### config.mk
export PLATFORM = asap7
export DESIGN_NAME = mem_arbiter_flat
export DESIGN_NICKNAME = d
export VERILOG_FILES = /design/src/rtl/mem_arbiter_if.sv /design/src/rtl/mem_arbiter.sv /design/src/flat_wrapper.sv
export SDC_FILE = /design/constraint.sdc
export NUM_CORES = 1
export LEC_CHECK = 0
export ABC_AREA = 1
export CAP_MARGIN = 20
export CELL_PAD_IN_SITES_DETAIL_PLACEMENT = 0
export CELL_PAD_IN_SITES_GLOBAL_PLACEMENT = 1
export CORE_MARGIN = 1.5
export CORE_UTILIZATION = 54
export CORNER = WC
export DETAILED_ROUTE_END_ITERATION = 16
export DONT_BUFFER_PORTS = 1
export MAX_ROUTING_LAYER = M5
export PLACE_DENSITY = 0.93
export SLEW_MARGIN = 5
export SYNTH_ARGS = -nofsm -noshare
export SYNTH_HDL_FRONTEND = slang
export SYNTH_SLANG_ARGS = --single-unit
### constraint.sdc
# times in ps, capacitances in fF
create_clock -name clk -period 800 [get_ports clk]
set_input_delay 200 -clock clk [delete_from_list [all_inputs] [get_ports clk]]
set_output_delay 200 -clock clk [all_outputs]
set_load 0.5 [all_outputs]
### src/rtl/mem_arbiter_if.sv
// Request/completion bundle between the three memory requesters, MemCtrl and mem_arbiter.
// The arbiter uses the master view; requesters and MemCtrl use the slave view.
interface mem_arbiter_if #(
   parameter int DATA_W = 32
);
   logic              ic_valid;
   logic [DATA_W-1:0] ic_addr;
   logic              ic_enable;
   logic [DATA_W-1:0] ic_inst;

   logic              pf_valid;
   logic [DATA_W-1:0] pf_addr;
   logic              pf_enable;
   logic [DATA_W-1:0] pf_data;

   logic              lsb_valid;
   logic [DATA_W-1:0] lsb_addr;
   logic [DATA_W-1:0] lsb_wdata;
   logic [2:0]        lsb_size;
   logic              lsb_wr_tag;
   logic              lsb_enable;
   logic [DATA_W-1:0] lsb_rdata;

   logic              mem_valid;
   logic [DATA_W-1:0] mem_addr;
   logic [DATA_W-1:0] mem_wdata;
   logic [2:0]        mem_size;
   logic              mem_wr_tag;
   logic              mem_done;
   logic [DATA_W-1:0] mem_rdata;

   modport master (
      input  ic_valid, ic_addr,
      input  pf_valid, pf_addr,
      input  lsb_valid, lsb_addr, lsb_wdata, lsb_size, lsb_wr_tag,
      input  mem_done, mem_rdata,
      output ic_enable, ic_inst,
      output pf_enable, pf_data,
      output lsb_enable, lsb_rdata,
      output mem_valid, mem_addr, mem_wdata, mem_size, mem_wr_tag
   );

   modport slave (
      output ic_valid, ic_addr,
      output pf_valid, pf_addr,
      output lsb_valid, lsb_addr, lsb_wdata, lsb_size, lsb_wr_tag,
      output mem_done, mem_rdata,
      input  ic_enable, ic_inst,
      input  pf_enable, pf_data,
      input  lsb_enable, lsb_rdata,
      input  mem_valid, mem_addr, mem_wdata, mem_size, mem_wr_tag
   );
endinterface

### src/rtl/mem_arbiter.sv
// Single-outstanding arbiter sharing the MemCtrl port between ICache, LSB and prefetcher,
// with mispredict draining of speculative requests and ICache anti-starvation.
module mem_arbiter #(
   parameter int STARVE_LIMIT = 8,
   parameter int CNT_W        = 4
) (
   input  logic          clk,
   input  logic          rst,
   input  logic          rdy,
   input  logic          jump_flag,
   mem_arbiter_if.master bus
);
   typedef enum logic [1:0] {IDLE, BUSY, DRAIN} state_t;
   typedef enum logic [1:0] {OWN_NONE, OWN_IC, OWN_PF, OWN_LSB} owner_t;

   localparam logic [CNT_W-1:0] LIMIT = CNT_W'(STARVE_LIMIT);

   state_t           state;
   owner_t           owner;
   logic [CNT_W-1:0] starve_cnt;
   owner_t           winner;
   logic             starved;
   logic             drainable;

   assign starved   = (starve_cnt >= LIMIT);
   // A store already issued to MemCtrl is architectural and must complete.
   assign drainable = (owner != OWN_LSB) || !bus.mem_wr_tag;

   // Requesters deassert valid in the cycle their enable is high, so every
   // valid seen here is a fresh request. A flush only lets a store through.
   always_comb begin
      winner = OWN_NONE;
      if (bus.lsb_valid && bus.lsb_wr_tag) begin
         winner = OWN_LSB;
      end else if (!jump_flag) begin
         if (bus.ic_valid && starved)  winner = OWN_IC;
         else if (bus.lsb_valid)       winner = OWN_LSB;
         else if (bus.ic_valid)        winner = OWN_IC;
         else if (bus.pf_valid)        winner = OWN_PF;
      end
   end

   always_ff @(posedge clk or negedge rst) begin
      if (!rst) begin
         state          <= IDLE;
         owner          <= OWN_NONE;
         starve_cnt     <= '0;
         bus.mem_valid  <= 1'b0;
         bus.mem_addr   <= '0;
         bus.mem_wdata  <= '0;
         bus.mem_size   <= '0;
         bus.mem_wr_tag <= 1'b0;
         bus.ic_enable  <= 1'b0;
         bus.ic_inst    <= '0;
         bus.pf_enable  <= 1'b0;
         bus.pf_data    <= '0;
         bus.lsb_enable <= 1'b0;
         bus.lsb_rdata  <= '0;
      end else if (rdy) begin
         bus.ic_enable  <= 1'b0;
         bus.pf_enable  <= 1'b0;
         bus.lsb_enable <= 1'b0;

         if (jump_flag || (state == IDLE && winner == OWN_IC)) begin
            starve_cnt <= '0;
         end else if (bus.ic_valid && owner != OWN_IC && !starved) begin
            starve_cnt <= starve_cnt + 1'b1;
         end

         case (state)
            IDLE: begin
               if (winner != OWN_NONE) begin
                  state         <= BUSY;
                  owner         <= winner;
                  bus.mem_valid <= 1'b1;
                  if (winner == OWN_LSB) begin
                     bus.mem_addr   <= bus.lsb_addr;
                     bus.mem_wdata  <= bus.lsb_wdata;
                     bus.mem_size   <= bus.lsb_size;
                     bus.mem_wr_tag <= bus.lsb_wr_tag;
                  end else begin
                     bus.mem_addr   <= (winner == OWN_IC) ? bus.ic_addr : bus.pf_addr;
                     bus.mem_wdata  <= '0;
                     bus.mem_size   <= 3'd4;
                     bus.mem_wr_tag <= 1'b0;
                  end
               end
            end
            BUSY: begin
               if (bus.mem_done) begin
                  state         <= IDLE;
                  owner         <= OWN_NONE;
                  bus.mem_valid <= 1'b0;
                  // A flush landing on the completion cycle still discards speculative data.
                  if (!(jump_flag && drainable)) begin
                     case (owner)
                        OWN_IC: begin
                           bus.ic_enable <= 1'b1;
                           bus.ic_inst   <= bus.mem_rdata;
                        end
                        OWN_PF: begin
                           bus.pf_enable <= 1'b1;
                           bus.pf_data   <= bus.mem_rdata;
                        end
                        OWN_LSB: begin
                           bus.lsb_enable <= 1'b1;
                           bus.lsb_rdata  <= bus.mem_rdata;
                        end
                        default: ;
                     endcase
                  end
               end else if (jump_flag && drainable) begin
                  state <= DRAIN;
               end
            end
            DRAIN: begin
               if (bus.mem_done) begin
                  state         <= IDLE;
                  owner         <= OWN_NONE;
                  bus.mem_valid <= 1'b0;
               end
            end
            default: begin
               state         <= IDLE;
               owner         <= OWN_NONE;
               bus.mem_valid <= 1'b0;
            end
         endcase
      end
   end
endmodule

### src/flat_wrapper.sv
// flat-port wrapper written by rule: the top's interface ports become plain ports
module mem_arbiter_flat 
#(
   parameter int STARVE_LIMIT = 8,
   parameter int CNT_W        = 4
)
  (clk, rst, rdy, jump_flag, bus_ic_valid, bus_ic_addr, bus_pf_valid, bus_pf_addr, bus_lsb_valid, bus_lsb_addr, bus_lsb_wdata, bus_lsb_size, bus_lsb_wr_tag, bus_mem_done, bus_mem_rdata, bus_ic_enable, bus_ic_inst, bus_pf_enable, bus_pf_data, bus_lsb_enable, bus_lsb_rdata, bus_mem_valid, bus_mem_addr, bus_mem_wdata, bus_mem_size, bus_mem_wr_tag);
  mem_arbiter_if bus_i ();
  input  logic clk;
  input  logic rst;
  input  logic rdy;
  input  logic jump_flag;
  input wire logic [$bits(bus_i.ic_valid)-1:0] bus_ic_valid;
  input wire logic [$bits(bus_i.ic_addr)-1:0] bus_ic_addr;
  input wire logic [$bits(bus_i.pf_valid)-1:0] bus_pf_valid;
  input wire logic [$bits(bus_i.pf_addr)-1:0] bus_pf_addr;
  input wire logic [$bits(bus_i.lsb_valid)-1:0] bus_lsb_valid;
  input wire logic [$bits(bus_i.lsb_addr)-1:0] bus_lsb_addr;
  input wire logic [$bits(bus_i.lsb_wdata)-1:0] bus_lsb_wdata;
  input wire logic [$bits(bus_i.lsb_size)-1:0] bus_lsb_size;
  input wire logic [$bits(bus_i.lsb_wr_tag)-1:0] bus_lsb_wr_tag;
  input wire logic [$bits(bus_i.mem_done)-1:0] bus_mem_done;
  input wire logic [$bits(bus_i.mem_rdata)-1:0] bus_mem_rdata;
  output wire logic [$bits(bus_i.ic_enable)-1:0] bus_ic_enable;
  output wire logic [$bits(bus_i.ic_inst)-1:0] bus_ic_inst;
  output wire logic [$bits(bus_i.pf_enable)-1:0] bus_pf_enable;
  output wire logic [$bits(bus_i.pf_data)-1:0] bus_pf_data;
  output wire logic [$bits(bus_i.lsb_enable)-1:0] bus_lsb_enable;
  output wire logic [$bits(bus_i.lsb_rdata)-1:0] bus_lsb_rdata;
  output wire logic [$bits(bus_i.mem_valid)-1:0] bus_mem_valid;
  output wire logic [$bits(bus_i.mem_addr)-1:0] bus_mem_addr;
  output wire logic [$bits(bus_i.mem_wdata)-1:0] bus_mem_wdata;
  output wire logic [$bits(bus_i.mem_size)-1:0] bus_mem_size;
  output wire logic [$bits(bus_i.mem_wr_tag)-1:0] bus_mem_wr_tag;
  assign bus_i.ic_valid = bus_ic_valid;
  assign bus_i.ic_addr = bus_ic_addr;
  assign bus_i.pf_valid = bus_pf_valid;
  assign bus_i.pf_addr = bus_pf_addr;
  assign bus_i.lsb_valid = bus_lsb_valid;
  assign bus_i.lsb_addr = bus_lsb_addr;
  assign bus_i.lsb_wdata = bus_lsb_wdata;
  assign bus_i.lsb_size = bus_lsb_size;
  assign bus_i.lsb_wr_tag = bus_lsb_wr_tag;
  assign bus_i.mem_done = bus_mem_done;
  assign bus_i.mem_rdata = bus_mem_rdata;
  assign bus_ic_enable = bus_i.ic_enable;
  assign bus_ic_inst = bus_i.ic_inst;
  assign bus_pf_enable = bus_i.pf_enable;
  assign bus_pf_data = bus_i.pf_data;
  assign bus_lsb_enable = bus_i.lsb_enable;
  assign bus_lsb_rdata = bus_i.lsb_rdata;
  assign bus_mem_valid = bus_i.mem_valid;
  assign bus_mem_addr = bus_i.mem_addr;
  assign bus_mem_wdata = bus_i.mem_wdata;
  assign bus_mem_size = bus_i.mem_size;
  assign bus_mem_wr_tag = bus_i.mem_wr_tag;
  mem_arbiter #(.STARVE_LIMIT(STARVE_LIMIT), .CNT_W(CNT_W)) u_core (.clk(clk), .rst(rst), .rdy(rdy), .jump_flag(jump_flag), .bus(bus_i));
endmodule
==> out/metrics.cfg, run 1 <==
[outcome]
status = finished with violations
violations = slew limit

[hold_path]
hold_path_class = in2async

[placed_design]
port_buffers = 0
place_hpwl_mm = 2.340
post-place-ws_ps = 89.01
gp_congestion = 0.6144
dp_cells = 1256

[sta]
hold_viol = 0
fmax_ghz = 1.648
slew_headroom = -0.1516
setup_slack_ps = 193.4
setup_viol = 0
tightest_slew_ps = 368.5
drv_slew = 55
clock_skew_ps = 8.737
rsz0062_at_grt = false
setup_tns_ps = 0
period_share = 0.7583
post-route-min-period_ps = 606.6

[worst_setup_path]
ff2ff_path_depth = 8
worstSetupStartpointType = input port
path_max_fanout = 38
slowest_stage = BUFx5
path_depth = 8
critPathMaxStageDelay_ps = 101
required_ps = 874
cpLargestDelayFamily = simple AND/OR/NAND/NOR gates
cp-end-kind = flip-flop
crit_type = in2reg
critPathArrivalTime_ps = 680
path_buf_inv = 2
path_cells = NOR2x1, OAI21x1, INVx5, NAND2x2, AND2x4, BUFx5, NAND2x1, OAI22x1

[synth]
synth_compound_area_frac = 0.1855
synth_seq_area_share = 0.4519
synth_area_sq_um = 147.7
syn_inst = 1013
synth_area_leaders = DFFASRHQNx1 45%, NAND3x1 10%, NAND2x1 9.8%
synth_flop_cell = DFFASRHQNx1
synthArstFlopShare = 1.000
ys_seq_elements = 176
yosys_warnings = 1
synth_comb_area_leader = simple AND/OR/NAND/NOR gates
post-synth-top-area-cell = DFFASRHQNx1
synth_most_common_cell = INVx1
synth.distinct_cells = 29
syn_avg_cell_area_sq_um = 0.1458
synthAdderAreaFrac = 0
synthXorXnorAreaFrac = 0.003259
ys_top_cells_by_count = 184 x INVx1, 176 x DFFASRHQNx1, 166 x NAND2x1
yosys.area_share.simple = 0.2501
synth_top_area_frac = 0.4519

[routing]
first_iter_violations = 280
drt_first_pass_iters = 4
drc = 0
via_per_inst = 7.039
via_count = 9066
wl_per_cell_um = 2.414
drt_wl_total_mm = 3.109
ant_nets = 0

[cells_and_area]
layout.nets = 1327
stdcell_count = 1288
layout-drive-gt1-share = 0.07192
syn2layout_area_growth_pct = 7.544
diodes = 0
register_area_sq_um = 66.72
multi_input_area_sq_um = 64.81
n_fill_cell = 1403

[global_routing]
overflow = 0
grt_pass1_vias = 8643
gr-usage-all-layers = 0.1248
grt_max_degree = 177
grt_pass1_wl_mm = 4.736

[clocking]
clk_path_buf_depth = 2
path_clk_slew_ps = 29
cts_resized = 0
tritoncts.num_buffers = 17
cts_tree = built
root_buffer = BUFx4
cts_max_level = 4
clock_latency_ps = 126
post-cts-setup-buffer-count = 0
clock-sinks = 176
hold_buffers = 0

[power]
ir_worst_vdd_mv = 2.929
leakage_uw = 1.238
p_per_area_mw_per_mm2 = 5444

[die]
fp.dieH_um = 19.54
core_sq_um = 266.8
rows = 60
fp.dieW_um = 19.54
ioPinCount = 340
die_area_sq_um = 381.6
start_util = 0.5534

[run]
max_cap_viol_count = 0

==> logic make-up after synthesis <==
logic type                count (synthesis)
and+or+nand+nor                         340
DFF                                     176
other                                     1
buffers and inverters                   256
xor gates and xnor gates                  3
AOI/OAI and AO/OA                       237
==> through the flow <==
stage	instance area [sq um]	util	hold slack [ps]	total power (uW)
after floorplan	155.3	-	78.74	672.6
after global placement	152.7	0.5724	82.81	693.3
after CTS	158.8	0.5951	38.78	872.8
final	158.8	0.5951	39.40	864.5
after global routing	158.8	0.5951	30.55	901.2
after detailed placement	152.7	0.5724	82.26	699.4
==> state kept, by name (all words and copies together), names as in the netlist <==
name and count:
u_core.bus.mem_wdata 32, u_core.bus.mem_addr 32, u_core.state 2, u_core.bus.mem_valid 1, u_core.starve_cnt 4, u_core.bus.mem_size 3, u_core.bus.ic_enable 1, u_core.owner 2
u_core.bus.ic_inst 32, u_core.bus.pf_enable 1, u_core.bus.mem_wr_tag 1, u_core.bus.lsb_enable 1, u_core.bus.pf_data 32, u_core.bus.lsb_rdata 32
==> final cells by class <==
class                   instances  share of cell area
inverters                     187             0.05215
tie cells                     176             0.04848
clock buffers                  19             0.02341
multi-input cells             580              0.4081
well taps                     120             0.02204
flip-flops and latches        176              0.4202
repair buffers                 17             0.01074
clock inverters                13             0.01487
==> routing by layer <==
metal	vias to the layer above	wire, um	GRT usage
M5	0	202	0.03834
M7	-	0	-
M3	739	1325	0.1667
M4	149	489	0.06651
M2	4853	1092	0.2072
M1	3325	-	-
M6	0	0	-
==> cells in the final DEF, fill, tap and decap left out, types with 2 or more instances in the layout <==
cell type	count
AND2x2	25
AND3x1	7
AO21x1	110
AO22x1	3
AOI21x1	46
AOI221x1	22
BUFx10	16
BUFx2	5
BUFx3	4
BUFx5	6
BUFx6f	2
BUFx8	2
CKINVDCx8	2
DFFASRHQNx1	176
INVx1	184
INVx5	5
INVx8	3
NAND2x1	166
NAND2x2	2
NAND3x1	96
NOR2x1	40
OAI21x1	22
OAI22x1	34
TIEHIx1	176
XOR2x2	2
==> power by group <==
part / switching (uW) / total (uW) / internal (uW)
clock network: 89.1 / 175 / 86.0
registers: 52.1 / 390 / 338
logic: 189 / 299 / 110
total: 330 / 865 / 533
==> path summary, 6_finish.rpt <==
check	from	end	slack, ps
worst max-delay path	bus_ic_valid	u_core.bus.mem_wdata[26]	193
max in group asynchronous	rst	u_core.bus.mem_wr_tag	624
worst min-delay path	rst	u_core.bus.pf_data[9]	39
min in group clk	bus_lsb_wdata[13]	u_core.bus.mem_wdata[13]	76
worst max register to register	u_core.starve_cnt[3]	u_core.bus.mem_wdata[26]	235
worst min register to register	u_core.bus.mem_wdata[13]	u_core.bus.mem_wdata[13]	83
No activity file was read; power rests on OpenSTA's default activity.
==> run 2: changes to the inputs <==
- CORE_UTILIZATION: 54 -> 50
- PLACE_DENSITY: 0.93 -> 0.87
- clock period: 800 -> 570 ps (I/O delays scaled with it)
==> out/metrics.cfg, run 2 (same netlist as run 1, synthesis figures left out) <==
[worst_setup_path]
rr_endpoint = u_core.bus.mem_wdata[11]
cp-end-kind = flip-flop
rrSetupSlack_ps = 63
path_max_fanout = 23
worstSetupStartpointType = flip-flop
crit_type = reg2reg
required_ps = 659
critPathArrivalTime_ps = 596
reg2reg_from = u_core.starve_cnt[3]
ff2ff_path_depth = 8

[hold_path]
hold_path_class = in2async

[outcome]
status = finished clean

[clocking]
clk_path_buf_depth = 2
path_clk_slew_ps = 26
cts_max_level = 4
cts_tree = built
clock_latency_ps = 127
clock-sinks = 176
post-cts-setup-buffer-count = 0
root_buffer = BUFx4
tritoncts.num_buffers = 17

[global_routing]
gr-usage-all-layers = 0.1200
grt_pass1_wl_mm = 4.799
overflow = 0
grt_pass1_vias = 8628
grt_max_degree = 177

[sta]
fin_hold_ws_ps = 12.32
slew_headroom = 0.2150
rsz0062_at_grt = false
setup_tns_ps = 0
post-route-min-period_ps = 507.2
clock_skew_ps = 8.223
period_share = 0.8898
hold_viol = 0
tightest_slew_ps = 251.2
setup_viol = 0
drv_slew = 0
fmax_ghz = 1.972

[routing]
ant_nets = 0
drt_first_pass_iters = 4
drt_wl_total_mm = 3.157
drc = 0
via_count = 9232
first_iter_violations = 268
via_per_inst = 7.080
wl_per_cell_um = 2.421

[cells_and_area]
n_fill_cell = 1482
register_area_sq_um = 66.72
diodes = 0
mostFrequentLayoutCells = 184 x INVx1, 176 x DFFASRHQNx1, 176 x TIEHIx1, 166 x NAND2x1, 110 x AO21x1
layout.nets = 1337
final_common_cell = INVx1
syn2layout_area_growth_pct = 8.561
multi_input_area_sq_um = 64.81
final_area_sq_um = 160.3
layout-drive-gt1-share = 0.07980

[die]
rows = 63
fp.dieW_um = 20.18
ioPinCount = 340
fp.dieH_um = 20.18
start_util = 0.5055
core_sq_um = 292.1
die_area_sq_um = 407.4

[power]
leakage_uw = 1.289
ir_worst_vdd_mv = 3.894
p_per_area_mw_per_mm2 = 7590

[placed_design]
place_hpwl_mm = 2.369
port_buffers = 0
dpl-instance-area_sq_um = 153.9
gp_congestion = 0.6198

[run]
max_cap_viol_count = 0

==> run 2: changes by cell type in the layout (fill, tap and decap cells not counted), sizes merged <==
cell     delta
BUF        +14
CKINVDC     -3
INV         -1
==> run 2: final cells by class <==
type | instances | share of cell area
sequential | 176 | 0.4162
clock buffer | 23 | 0.02647
timing repair buffer | 27 | 0.02356
inverter | 187 | 0.05166
multi-input combinational | 580 | 0.4043
clock inverter | 9 | 0.006822
tap | 126 | 0.02292
tie | 176 | 0.04803
==> run 2: timing repair <==
item	4_1_cts	5_1_grt
hold endpoints to repair	176	0
endpoints found under the setup margin	0	0
hold buffers	1	0
==> run 2: worst max-delay path, cell delays in order (launching register included) <==
cell and delay, ps:
DFFASRHQNx1 97, INVx1 40, AOI21x1 35, AOI21x1 35, NAND2x2 38, AND2x4 75, BUFx5 88, NAND2x1 26
OAI22x1 24
==> run 2: worst max path at each step <==
stage	slack (ps)	startpoint	cells after the start	to
after floorplan	98	bus_lsb_valid	9	u_core.bus.mem_size[0]
final	63	u_core.starve_cnt[3]	8	u_core.bus.mem_wdata[11]
after global routing	51	u_core.starve_cnt[3]	8	u_core.bus.mem_wdata[21]
after CTS	65	u_core.starve_cnt[3]	8	u_core.bus.mem_wdata[11]
after global placement	50	bus_lsb_valid	8	u_core.bus.mem_wdata[11]
after detailed placement	46	bus_lsb_valid	8	u_core.bus.mem_wdata[11]
==> run 2: where the power goes <==
part | switching, uW | internal, uW | total [uW]
registers | 75.1 | 474 | 549
clock network | 112 | 126 | 238
logic | 269 | 159 | 429
total | 456 | 759 | 1220
==> run 2: stage by stage <==
| stage | power (uW) | setup WS (ps) | std cells | utilization |
|---|---|---|---|---|
| 2_1_floorplan | 943.5 | 97.69 | 1188 | - |
| 3_3_place_gp | 977.4 | 50.38 | 1269 | 0.5268 |
| 3_5_place_dp | 984.7 | 45.52 | 1269 | 0.5268 |
| 4_1_cts | 1228 | 65.01 | 1302 | 0.5457 |
| 5_1_grt | 1271 | 51.30 | 1304 | 0.5488 |
| 6_report | 1217 | 62.80 | 1304 | 0.5488 |
==> run 2: metal layers <==
layer | global-route usage | routed length [um] | vias up
M2 | 0.2010 | 1129 | 5029
M3 | 0.1605 | 1348 | 690
M4 | 0.06051 | 479 | 168
M7 | - | 0 | -
M1 | - | - | 3345
M6 | - | 0 | 0
M5 | 0.03763 | 200 | 0
==> run 3: changes to the inputs <==
- ABC_AREA: 1 -> not set
- CORE_UTILIZATION: 50 -> 49
==> out/metrics.cfg, run 3 <==
[outcome]
status = finished clean

[global_routing]
grt_util_m2 = 0.2123
top_usage_layer = M2
m3_usage = 0.1492
grt_pass1_wl_mm = 4.155
grt_max_degree = 177
gr-usage-all-layers = 0.1181
grt_pass1_vias = 7430
use_m4 = 0.05177
overflow = 0

[synth]
syn_inst = 849
ys_top_cells_by_count = 179 x INVx1, 176 x DFFASRHQNx1, 106 x OA21x2
synth.distinct_cells = 28
ys_seq_elements = 176
synth_top_area_frac = 0.5401
synth_flop_cell = DFFASRHQNx1
post-synth-top-area-cell = DFFASRHQNx1
syn_avg_cell_area_sq_um = 0.1455
synth_area_sq_um = 123.5
yosys_warnings = 1
synthArstFlopShare = 1.000
synth_area_leaders = DFFASRHQNx1 54%, OA21x2 8.8%, NAND2x1 6.6%
synth_seq_area_share = 0.5401
synth_most_common_cell = INVx1

[sta]
setup_slack_ps = 74.01
slew_headroom = 0.3087
drv_slew = 0
period_share = 0.8702
fmax_ghz = 2.016
post-route-min-period_ps = 496.0
setup_viol = 0
rsz0062_at_grt = false
tightest_slew_ps = 221.2
fin_hold_ws_ps = 11.78
setup_tns_ps = 0
clock_skew_ps = 9.939
hold_viol = 0

[cells_and_area]
layout.nets = 1176
syn2layout_area_growth_pct = 11.69
final_common_cell = INVx1
final_area_sq_um = 138.0
n_fill_cell = 1313
layout-drive-gt1-share = 0.1799
mostFrequentLayoutCells = 179 x INVx1, 176 x DFFASRHQNx1, 176 x TIEHIx1, 106 x OA21x2, 93 x NAND2x1
diodes = 0

[die]
start_util = 0.4985
die_area_sq_um = 356.3
fp.dieH_um = 18.88
ioPinCount = 340
fp.dieW_um = 18.88
rows = 58
core_sq_um = 247.8

[routing]
drt_wl_total_mm = 2.801
m4_length_um = 404
drt_first_pass_iters = 5
wl_per_cell_um = 2.472
via_per_inst = 7.299
via_count = 8270
m2_length_mm = 1.059
wl_m3_mm = 1.141
first_iter_violations = 264
ant_nets = 0
drc = 0

[clocking]
clock-sinks = 176
cts_tree = built
cts_max_level = 4
tritoncts.num_buffers = 17
path_clk_slew_ps = 28
clk_path_buf_depth = 2
clock_latency_ps = 126
root_buffer = BUFx4

[power]
leakage_uw = 1.213
p_per_area_mw_per_mm2 = 7904
ir_worst_vdd_mv = 3.372
p_total_uw = 1090

[worst_setup_path]
slowest_stage = DFFASRHQNx1
ff2ff_path_depth = 6
crit_type = reg2reg
crit_path_frequent_cell = NAND2x1
path_buf_inv = 1
critPathArrivalTime_ps = 587
path_depth = 6
required_ps = 661
path_max_fanout = 65
cp-end-kind = flip-flop
path_cells = NAND2x1, OR4x1, OR3x1, BUFx6f, NAND2x1, OA21x2
critPathMaxStageDelay_ps = 134
cpLargestDelayFamily = simple AND/OR/NAND/NOR gates
worstSetupStartpointType = flip-flop

[run]
max_cap_viol_count = 0

[placed_design]
dpl-instance-area_sq_um = 130.5
post-place-ws_ps = 75.35
port_buffers = 0
gp_congestion = 0.6165
place_hpwl_mm = 2.046

[hold_path]
hold_path_class = in2async

## run 3: worst paths after layout
check | start | endpoint | slack, ps
min in group clk | bus_mem_rdata[7] | u_core.bus.ic_inst[7] | 16
worst max register to register | u_core.state[1] | u_core.bus.lsb_rdata[25] | 74
worst min register to register | u_core.bus.mem_valid | u_core.bus.mem_valid | 82
worst min-delay path | rst | u_core.bus.ic_inst[22] | 12
max in group asynchronous | rst | u_core.bus.mem_addr[22] | 396
worst max-delay path | u_core.state[1] | u_core.bus.lsb_rdata[25] | 74
## run 3: repair_timing
item,in CTS,in global routing
setup buffers,0,0
hold endpoints to repair,176,1
hold buffers,1,3
## run 3: kinds of logic after synthesis
logic type,Yosys count,synth area share
AOI/OAI and AO/OA,240,0.2138
buffers and inverters,237,0.1067
DFF,176,0.5401
other,1,0.0003541
and+or+nand+nor,195,0.1390
## run 3: worst register-to-register path, stage by stage, from the launching register on
cell         delay, ps
DFFASRHQNx1        134
NAND2x1             33
OR4x1               73
OR3x1               53
BUFx6f              64
NAND2x1             65
OA21x2              39
## run 3: cell type report
| class | count | area, sq um | share of cell area |
|---|---|---|---|
| Timing Repair Buffer | 19 | 2.581 | 0.01871 |
| Tap cell | 116 | 3.383 | 0.02452 |
| Tie cell | 176 | 7.698 | 0.05580 |
| Multi-Input combinational cell | 435 | 43.58 | 0.3159 |
| Clock inverter | 12 | 2.245 | 0.01628 |
| Sequential cell | 176 | 66.72 | 0.4836 |
| Clock buffer | 20 | 3.922 | 0.02843 |
| Inverter | 179 | 7.829 | 0.05675 |
## run 3: power breakdown
| part | total [uW] | internal, uW | switching (uW) |
|---|---|---|---|
| Combinational | 314 | 168 | 146 |
| Clock | 245 | 125 | 120 |
| Sequential | 531 | 453 | 76.7 |
## run 3: layer usage
metal / up-vias / share of wire
M3: 703 / 0.41
M7: - / 0
M2: 4518 / 0.38
M6: 0 / 0
M4: 182 / 0.14
M1: 2867 / -
M5: 0 / 0.070
## run 3: per-stage QoR
stage          std cells  utilization
6_report            1133       0.5568
5_1_grt             1133       0.5568
4_1_cts             1128       0.5523
3_5_place_dp        1095       0.5267
3_3_place_gp        1095       0.5267
2_1_floorplan       1024            -
